`src/rtl/raiz_controle.sv`:
```
// Control FSM for an iterative integer square-root datapath (odd-number accumulation).
// Optional watchdog abort is compiled in with `define RAIZ_CTRL_WATCHDOG_EN.
module raiz_controle #(
    parameter int MAX_ITER = 16
) (
    input  logic       clock,
    input  logic       reset,
    input  logic       start,
    input  logic       positive,
    output logic [8:0] controler,
    output logic       busy,
    output logic       valid,
    output logic [7:0] iter,
    output logic       err
);

    typedef enum logic [2:0] {
        S_IDLE  = 3'd0,
        S_INIT  = 3'd1,
        S_CMP   = 3'd2,
        S_INC_D = 3'd3,
        S_INC_S = 3'd4,
        S_DONE  = 3'd5
    } state_t;

    // Control word bit order: selD selS enD enS enR enX selA selB cin.
    localparam logic [8:0] WORD_IDLE  = 9'h000;
    localparam logic [8:0] WORD_INIT  = 9'h1E8;
    localparam logic [8:0] WORD_CMP   = 9'h005;
    localparam logic [8:0] WORD_INC_D = 9'h052;
    localparam logic [8:0] WORD_INC_S = 9'h021;
    localparam logic [8:0] WORD_DONE  = 9'h000;

    localparam logic [7:0] ITER_LIMIT = 8'(MAX_ITER);
    localparam logic [7:0] ITER_SAT   = 8'hFF;

`ifdef RAIZ_CTRL_WATCHDOG_EN
    localparam bit WD_EN = 1'b1;
`else
    localparam bit WD_EN = 1'b0;
`endif

    state_t state;
    state_t state_next;
    logic   wd_fire;
    logic   init_entry;

    // Watchdog abort: CMP still negative after MAX_ITER completed loops.
    assign wd_fire    = WD_EN && (state == S_CMP) && !positive && (iter == ITER_LIMIT);
    assign init_entry = (state_next == S_INIT);

    always_ff @(posedge clock) begin
        if (reset) begin
            state <= S_IDLE;
        end else begin
            state <= state_next;
        end
    end

    always_comb begin
        state_next = state;
        case (state)
            S_IDLE:  if (start) state_next = S_INIT;
            S_INIT:  state_next = S_CMP;
            S_CMP:   state_next = (positive || wd_fire) ? S_DONE : S_INC_D;
            S_INC_D: state_next = S_INC_S;
            S_INC_S: state_next = S_CMP;
            S_DONE:  state_next = start ? S_INIT : S_IDLE;
            default: state_next = S_IDLE;
        endcase
    end

    always_comb begin
        controler = WORD_IDLE;
        busy      = 1'b0;
        valid     = 1'b0;
        case (state)
            S_IDLE:  controler = WORD_IDLE;
            S_INIT:  begin controler = WORD_INIT;  busy = 1'b1; end
            S_CMP:   begin controler = WORD_CMP;   busy = 1'b1; end
            S_INC_D: begin controler = WORD_INC_D; busy = 1'b1; end
            S_INC_S: begin controler = WORD_INC_S; busy = 1'b1; end
            S_DONE:  begin controler = WORD_DONE;  valid = 1'b1; end
            default: controler = WORD_IDLE;
        endcase
    end

    // A loop counts as completed on the INC_S -> CMP transition.
    always_ff @(posedge clock) begin
        if (reset) begin
            iter <= 8'd0;
        end else if (init_entry) begin
            iter <= 8'd0;
        end else if ((state == S_INC_S) && (iter != ITER_SAT)) begin
            iter <= iter + 8'd1;
        end
    end

`ifdef RAIZ_CTRL_WATCHDOG_EN
    always_ff @(posedge clock) begin
        if (reset) begin
            err <= 1'b0;
        end else if (init_entry) begin
            err <= 1'b0;
        end else if (wd_fire) begin
            err <= 1'b1;
        end
    end
`else
    assign err = 1'b0;
`endif

endmodule

```
`config.mk`:
```
export PLATFORM = ihp-sg13g2
export DESIGN_NAME = raiz_controle
export DESIGN_NICKNAME = d
export VERILOG_FILES = /design/src/rtl/raiz_controle.sv
export SDC_FILE = /design/constraint.sdc
export NUM_CORES = 1
export LEC_CHECK = 0
export ABC_AREA = 1
export BUFFER_PORTS_ARGS = -buffer_cell sg13g2_buf_2
export CELL_PAD_IN_SITES_DETAIL_PLACEMENT = 0
export CELL_PAD_IN_SITES_GLOBAL_PLACEMENT = 1
export CORE_AREA = 20 20 83 86
export CTS_CLUSTER_SIZE = 7
export DETAILED_ROUTE_END_ITERATION = 10
export DIE_AREA = 0 0 103 106
export GPL_TIMING_DRIVEN = 0
export HOLD_SLACK_MARGIN = 0.08
export PLACE_DENSITY = 0.7
export SYNTH_ARGS = -nofsm -noshare
export SYNTH_HDL_FRONTEND = slang
export SYNTH_SLANG_ARGS = --single-unit
export TNS_END_PERCENT = 20
```
`constraint.sdc`:
```
create_clock -name clock -period 2.4 [get_ports clock]
set_input_delay 0.24 -clock clock [delete_from_list [all_inputs] [get_ports clock]]
set_output_delay 0.24 -clock clock [all_outputs]
set_load 0.1 [all_outputs]
```
==> results_dict.tcl, run 1 <==
set metrics [dict create \
    status "finished clean" \
    clk_pin_slew_ns 0.06 \
    die_w_um 103 \
    track_usage_pct 3.30 \
    grt_pass1_wl_mm 3.85 \
    p_sw_w 0.000117 \
    grt_pass1_vias 636 \
    r2r_start "iter[0]" \
    avgSynthCellArea_um2 13.3 \
    min_to "state[0]" \
    diodes 0 \
    die_h_um 106 \
    tns_ns 0 \
    nNetsFinal 133 \
    synth.area.mux_share_pct 0 \
    cp.required_ns 2.16 \
    yosys.area_share.simple_pct 30.2 \
    drv_fanout 0 \
    place_congestion 0.468 \
    cp-start-kind "register" \
    wl_per_cell_um 18.8 \
    drive_gt1_share_pct 22.7 \
    ys_seq_area_share_pct 44.7 \
    slew_headroom_pct 91.1 \
    ctsResizeCount 0 \
    rsz0062_at_grt "false" \
    hold_buffers 0 \
    yosys_warnings 1 \
    ios 24 \
    p_per_area_nw_per_um2 271 \
    cts_setup_buffers 0 \
    port_buffers 22 \
    synth_cells 91 \
    first_pass_iters 4 \
    grt_use_metal4_pct 0 \
    gr-usage-metal3_pct 4.54 \
    ant_nets 0 \
    p_comb_share_pct 23.1 \
    finalCriticalPeriod_ns 1.53 \
    irDropWorstVdd_mv 0.978 \
    seqPwrFrac_pct 61.5 \
    max_freq_mhz 654 \
    viasPerCell 4.88 \
    drc 0 \
    holdCritStartpoint "reset" \
    synth-main-ff-cell "dfrbpq_1" \
    switching_share_pct 28.5 \
    cts-root-buf "buf_2" \
    critPathKind "register to output port" \
    maxSlewViolCount 0 \
    tightestPinTransition_ns 0.223 \
    tap_cells 0 \
    grt_overflow 0 \
    ys_ff_latch 11 \
    synth-compound-area-share_pct 7.67 \
    r2r_slack_ns 1.27 \
    synth.distinct_cells 19 \
    vias 625 \
    period_share_pct 63.7 \
    start_util_pct 32.0 \
    fin_util_pct 40.2 \
    clk_latency_ns 0.16 \
    endpoint_kind "output port" \
    coreArea_um2 3770 \
    numCtsBuffers 3 \
    power.leakage_nw 143 \
    cts.path.max_buffers 2 \
    cts_tree "built" \
    grtUsagemetal2_pct 9.43 \
    cp_data_arrival_time_ns 1.29 \
    h-tree-depth 1 \
    hold_path_class "primary input to register" \
    hold_depth 2 \
    power_frac_clock_pct 15.4 \
    routed_wl_mm 2.41 \
    grt_max_degree 9 \
    dieArea_um2 10900 \
    busiest_layer "Metal2" \
    cp_max_fo 8 \
    intPower_w 0.000295 \
    rows 16 \
    post-dp-hpwl_mm 1.97 \
    cap_violations 0 \
    clock-sinks 11 \
    antenna_found_initial 0 \
    synth_comb_area_leader "simple AND/OR/NAND/NOR gates" \
    synthXorXnorAreaFrac_pct 6.02 \
    finClkSkew_ns 0.00169 \
    setup_viol 0 \
    syn_area_um2 1210 \
    hold_viol_final 0 \
    r2r-end "iter[5]" \
    worstRegToRegCells 7 \
    dr.first_iter.drc_count 10 \
    areaGrowthSynthToFinish_pct 25.9 \
]
## layout make-up
type	count	area [um^2]
plain buffers	6	50.8
tie cells	12	87.1
repair buffers	23	207
flip-flops and latches	11	539
clock inverters	1	5.44
multi-input cells	59	530
clock buffers	3	27.2
inverters	13	72.6
fillers	261	2260
## kinds of logic after synthesis
group | after synthesis
buffers and inverters | 19
XOR/XNOR | 5
other | 2
AO/OA/AOI/OAI | 10
AND/OR/NAND/NOR | 44
flip-flops | 11
## registers in the layout (all words and copies together), names as in the netlist
name,cells
state,3
iter,8
## metal layers
layer / up-vias / routed length, um
Metal5: - / 0
Metal4: 0 / 34
Metal2: 265 / 1500
Metal3: 8 / 877
Metal1: 352 / -
## cells in the mapped netlist (2+ instances only)
library cell,number,area share [%]
nand3_1,10,7.5
nand2_1,12,7.2
xnor2_1,5,6.0
nor3_1,3,2.3
a21oi_1,9,6.8
dfrbpq_1,11,45
nor2_1,13,7.8
buf_1,5,3.0
nand2b_1,2,1.5
inv_1,12,5.4
## metrics by stage
stage | setup slack [ns] | power [W] | cell area (um^2) | hold WS [ns] | instances
6_report | 0.872 | 0.000412 | 1520 | 0.210 | 128
5_1_grt | 0.726 | 0.000425 | 1520 | 0.209 | 128
4_1_cts | 0.849 | 0.000415 | 1520 | 0.207 | 128
3_3_place_gp | 1.13 | 0.000353 | 1480 | 0.316 | 123
3_5_place_dp | 1.05 | 0.000354 | 1490 | 0.322 | 124
2_1_floorplan | 0.257 | 0.000335 | 1280 | 0.293 | 101
## power groups by stage
stage                Clock, W  Combinational, W  Sequential, W
floorplan                   0         0.0000753       0.000259
global placement            0         0.0000956       0.000258
detailed placement          0         0.0000958       0.000258
CTS                 0.0000662         0.0000959       0.000253
global route        0.0000714          0.000101       0.000253
finish              0.0000635         0.0000954       0.000253
## critical path, stage by stage (launching register included)
cell	delay, ns
dfrbpq_1	0.19
inv_1	0.09
nand2_1	0.08
nor2_1	0.11
buf_1	0.12
buf_1	0.18
nor2_1	0.09
nand2_1	0.05
buf_2	0.21
## worst max-delay path by stage
stage	startpoint	end	slack, ns	depth (start not counted)
finish	state[1]	busy	0.87	8
global route	state[1]	busy	0.73	8
CTS	state[1]	busy	0.85	8
detailed placement	state[1]	busy	1.05	8
global placement	state[1]	busy	1.13	7
floorplan	state[0]	busy	0.26	4
## layout by cell type (no fill, tap or decap), types with 2 or more instances in the layout
| cell | n |
|---|---|
| a21oi_1 | 9 |
| buf_1 | 6 |
| buf_2 | 25 |
| dfrbpq_1 | 11 |
| inv_1 | 13 |
| nand2_1 | 12 |
| nand2b_1 | 2 |
| nand3_1 | 10 |
| nor2_1 | 13 |
| nor3_1 | 3 |
| tiehi | 11 |
| xnor2_1 | 5 |
Power figures use the tool's default switching activity.
==> run 2, diff against run 1 <==
- clock period: 2.4 -> 1.5 ns (I/O delays scaled with it)
==> run 2 against run 1 <==
Effect of this change:
- sequential share of layout area is 0.46 points lower
- largest cell class unchanged
- critical path depth unchanged
- largest power group unchanged
- die area stayed put
- final cell count unchanged
- flip-flop and latch count unchanged
- clock skew barely moved
- via count decreased by 5.0%
- count of clock-buffer cells in the layout unchanged
- clock power increased by 62%
- routed wire length decreased by 4.3%
- first-iteration DRC count shrank 60%
==> results_dict.tcl, run 2 (same netlist as run 1, synthesis figures left out) <==
set metrics [dict create \
    rows 16 \
    maxSlewViolCount 0 \
    vias 594 \
    start_util_pct 32.0 \
    finClkSkew_ns 0.00162 \
    max_freq_mhz 764 \
    first_pass_iters 3 \
    h-tree-depth 1 \
    final_common_cell "buf_2" \
    coreArea_um2 3770 \
    p_total_w 0.000665 \
    drive_gt1_share_pct 24.2 \
    cts.path.max_buffers 2 \
    diodes 0 \
    placed_cell_area_um2 1490 \
    nNetsFinal 133 \
    cts_setup_buffers 0 \
    dr.first_iter.drc_count 4 \
    die_w_um 103 \
    top_register "iter" \
    hold_path_class "primary input to register" \
    place_congestion 0.483 \
    ios 24 \
    cp-start-kind "register" \
    cp_data_arrival_time_ns 1.16 \
    irDropWorstVdd_mv 2.91 \
    status "finished clean" \
    final_cell_area_um2 1540 \
    die_h_um 106 \
    ant_nets 0 \
    port_buffers 22 \
    tightestPinTransition_ns 0.225 \
    endpoint_kind "output port" \
    post-dp-hpwl_mm 1.92 \
    period_share_pct 87.3 \
    hold_viol_final 0 \
    grt_overflow 0 \
    clock-sinks 11 \
    track_usage_pct 3.25 \
    setup_viol 0 \
    clk_pin_slew_ns 0.06 \
    cap_violations 0 \
    finalCriticalPeriod_ns 1.31 \
    p_per_area_nw_per_um2 432 \
    rsz0062_at_grt "false" \
    routed_wl_mm 2.31 \
    wl_per_cell_um 18.0 \
    slew_headroom_pct 91.0 \
    cts_tree "built" \
    critPathKind "register to output port" \
    power.leakage_nw 141 \
    viasPerCell 4.64 \
    final_cell_mix "buf_2, inv_1, nor2_1" \
    clk_latency_ns 0.16 \
    grt_max_degree 9 \
    antenna_found_initial 0 \
    grt_pass1_wl_mm 3.82 \
    largest_register_ffs 8 \
    drc 0 \
    areaGrowthSynthToFinish_pct 27.5 \
    tap_cells 0 \
    cp.required_ns 1.35 \
    tns_ns 0 \
    numCtsBuffers 3 \
    drv_fanout 0 \
    cts-root-buf "buf_2" \
    hold_buffers 0 \
    dieArea_um2 10900 \
    grt_pass1_vias 650 \
    cp_max_fo 8 \
    top_regs "iter: 8 flops, state: 3 flops" \
]
## run 2: cell count changes in the layout (fill, tap and decap cells not counted)
| cell | previous run | this run |
|---|---|---|
| buf_1 | 6 | 5 |
| buf_2 | 25 | 24 |
| buf_4 | 1 | 3 |
| nor3_1 | 3 | 2 |
| nor3_2 | 1 | 2 |
## run 2: layout make-up
type	count	area [um^2]
clock inverter	1	5.44
buffer	6	50.8
timing repair buffer	23	220
multi-input combinational	59	537
clock buffer	3	27.2
tie	12	87.1
sequential	11	539
inverter	13	72.6
fill	257	2240
## run 2: where the power goes
group	internal (W)	total, W	switching [W]
Sequential	0.000401	0.000405	0.00000412
Combinational	0.0000320	0.000157	0.000125
Clock	0.0000420	0.000103	0.0000606
## run 2: per-stage QoR
stage / instances / util (%) / worst slack [ns] / hold WS [ns]
6_report: 128 / 40.8 / 0.191 / 0.117
5_1_grt: 128 / 40.8 / 0.0560 / 0.110
4_1_cts: 128 / 40.4 / 0.0467 / 0.112
3_5_place_dp: 124 / 39.6 / 0.257 / 0.299
3_3_place_gp: 123 / 39.4 / 0.319 / 0.297
2_1_floorplan: 101 / - / -0.129 / 0.203
## run 2: worst paths after layout
path	from	end	slack (ns)	cells after the start
setup reg to reg	iter[0]	iter[2]	0.36	7
hold reg to reg	iter[6]	iter[6]	0.33	2
setup / recovery	state[1]	busy	0.19	8
hold / removal	reset	state[0]	0.12	2
## run 2: routing by layer
layer / GRT usage [%] / routed length, um
Metal2: 8.78 / 1420
Metal3: 4.81 / 878
Metal4: 0 / 6
Metal5: 0 / 0
## run 2: timing repair
item	4_1_cts	5_1_grt
hold endpoints to repair	0	0
resized for setup	0	3
setup endpoints to repair	0	2
## run 2: worst max-delay path, stage by stage (launching register included)
cell and delay (ns):
dfrbpq_1 0.20, inv_1 0.08, nand2_1 0.08, nor2_1 0.10, buf_1 0.11, buf_2 0.13
nor2_1 0.07, nand2_1 0.05, buf_4 0.17
==> run 3, diff against run 2 <==
- ABC_AREA: 1 -> 0
- CTS_BUF_LIST: not set -> sg13g2_buf_8
- PLACE_DENSITY: 0.7 -> 0.68
==> run 3 against run 2 <==
Effect of this change:
- synthesized cell count is 12% lower
- highest routed layer unchanged
- critical path depth is 2 lower
- global-route usage is 0.17 points lower
- hold slack better by 0.047 ns
- final cell count is 7.8% lower
- sequential share of layout area is 1.7 points lower
- total power is 23% higher
- die area stayed put
- synthesized area is 0.75% lower
- non-clock buffer count is 1 higher
==> results_dict.tcl, run 3 <==
set metrics [dict create \
    finClkSkew_ns 0.00166 \
    synth_top_area_share_pct 45.0 \
    ys_ff_latch 11 \
    finalCriticalPeriod_ns 1.35 \
    clock-sinks 11 \
    max_stage_delay_ns 0.22 \
    rows 16 \
    endpoint "controler[7]" \
    ant_nets 0 \
    setup_viol 0 \
    grt_pass1_wl_mm 3.56 \
    yosysTopAreaCell "dfrbpq_1" \
    endpoint_kind "output port" \
    path_cells "buf_8 -> buf_1 -> nor2b_2 -> nor2b_2 -> buf_8 -> buf_2" \
    hold_viol_final 0 \
    synth_most_common_cell "nor2_1" \
    viasPerCell 5.14 \
    port_buffers 22 \
    drc 0 \
    cp_data_arrival_time_ns 1.20 \
    tightestPinTransition_ns 0.219 \
    cp.required_ns 1.35 \
    avgSynthCellArea_um2 15.0 \
    cts_tree "built" \
    final_cell_mix "buf_2, nor2_1, tiehi" \
    slew_headroom_pct 91.3 \
    die_w_um 103 \
    h-tree-depth 1 \
    rsz0062_at_grt "false" \
    coreArea_um2 3770 \
    yosys_warnings 1 \
    synth_area_leaders "dfrbpq_1, nor2_1, a21oi_1, nor3_1, nor3_2" \
    r2r_start "state[1]" \
    ios 24 \
    ctsResizeCount 0 \
    ys_seq_area_share_pct 45.0 \
    wl_per_cell_um 19.5 \
    post-dp-hpwl_mm 1.89 \
    cp-start-kind "register" \
    areaGrowthSynthToFinish_pct 35.3 \
    numCtsBuffers 3 \
    hold_buffers 0 \
    worstRegToRegCells 5 \
    top_register "iter" \
    place_congestion 0.478 \
    syn_area_um2 1200 \
    r2r_slack_ns 0.43 \
    critPathKind "register to output port" \
    critPathSlowestCell "dfrbpq_2" \
    power.leakage_nw 139 \
    start_util_pct 31.7 \
    grt_overflow 0 \
    grt_pass1_vias 598 \
    vias 606 \
    drv_fanout 0 \
    max_freq_mhz 740 \
    dieArea_um2 10900 \
    first_pass_iters 4 \
    cts_setup_buffers 0 \
    diodes 0 \
    clk_latency_ns 0.13 \
    synth_cells 80 \
    final_common_cell "buf_2" \
    irDropWorstVdd_mv 4.35 \
    tap_cells 0 \
    dr.first_iter.drc_count 30 \
    nNetsFinal 123 \
    r2r-end "iter[6]" \
    antenna_found_initial 0 \
    p_per_area_nw_per_um2 505 \
    cts.path.max_buffers 2 \
    cap_violations 0 \
    top_regs "iter: 8 flops, state: 3 flops" \
    synth.distinct_cells 22 \
    drive_gt1_share_pct 30.5 \
    p_total_w 0.000818 \
    cts-root-buf "buf_8" \
    hold_path_class "primary input to register" \
    track_usage_pct 3.07 \
    routed_wl_mm 2.30 \
    grt_max_degree 9 \
    holdWs_ns 0.164 \
    clk_pin_slew_ns 0.03 \
    status "finished clean" \
    ys_top_cells_by_count "nor2_1, dfrbpq_1, a21oi_1" \
    maxSlewViolCount 0 \
    die_h_um 106 \
    cp_max_fo 8 \
    synth-main-ff-cell "dfrbpq_1" \
    critPathLaunch "state[0]" \
    period_share_pct 90.1 \
    largest_register_ffs 8 \
]
==> run 3: changes by cell type after synthesis, sizes merged, moves of 3 or more <==
cell and change:
nor2b +4, and2 +3, xnor2 -3, nand3 -8, nand2 -11, and3 +3, inv -12, nor3 +5
==> run 3: kinds of logic (layout without fill, tap and decap cells) <==
| logic type | Yosys count | after routing | synth area share, % |
|---|---|---|---|
| simple gates | 47 | 47 | 38.6 |
| buf+inv | 7 | 35 | 4.09 |
| other cells | 2 | 12 | 1.21 |
| flops | 11 | 11 | 45.0 |
| xor+xnor | 2 | 2 | 2.42 |
| compound gates | 11 | 11 | 8.64 |
==> run 3: cell type report <==
type,instances,area (um^2)
clock buffers,3,70.8
inverters,1,5.44
plain buffers,6,92.5
tie cells,12,87.1
repair buffers,24,214
multi-input cells,60,604
flip-flops and latches,11,541
clock inverters,1,5.44
fillers,255,2150
==> run 3: worst min-delay path by stage <==
stage | startpoint | end | slack (ns) | cells past startpoint
after detailed placement | reset | state[0] | 0.30 | 2
final | reset | state[0] | 0.16 | 2
after floorplan | reset | state[0] | 0.21 | 1
after global placement | reset | state[1] | 0.30 | 2
after global routing | reset | state[0] | 0.17 | 2
after CTS | reset | state[0] | 0.16 | 2
==> run 3: metal layers <==
layer / up-vias / track usage [%] / routed length, um
Metal1: 345 / - / -
Metal2: 257 / 8.05 / 1310
Metal3: 4 / 4.74 / 963
Metal4: 0 / 0 / 26
Metal5: - / 0 / 0
==> run 3: where the power goes <==
| group | internal (W) | total [W] | switching [W] |
|---|---|---|---|
| sequential | 0.000406 | 0.000411 | 0.00000503 |
| combinational | 0.0000495 | 0.000180 | 0.000131 |
| clock | 0.000149 | 0.000227 | 0.0000773 |
| total | 0.000605 | 0.000818 | 0.000213 |
==> run 3: worst max-delay path, delay by kind of cell, from the launching register on <==
family                 cells  cell delay, ns
buffers and inverters      4            0.53
flip-flops                 1            0.22
AND/OR/NAND/NOR            2            0.33
==> run 3: stage by stage <==
| stage | cells | setup slack [ns] | setup TNS, ns | instance area (um^2) | utilization (%) |
|---|---|---|---|---|---|
| 6_report | 118 | 0.148 | 0 | 1620 | 42.9 |
| 5_1_grt | 118 | 0.0809 | 0 | 1620 | 42.9 |
| 4_1_cts | 118 | 0.132 | 0 | 1620 | 42.9 |
| 3_5_place_dp | 114 | 0.277 | 0 | 1540 | 40.9 |
| 3_3_place_gp | 112 | 0.457 | 0 | 1530 | 40.5 |
| 2_1_floorplan | 90 | -0.0879 | -0.258 | 1330 | - |
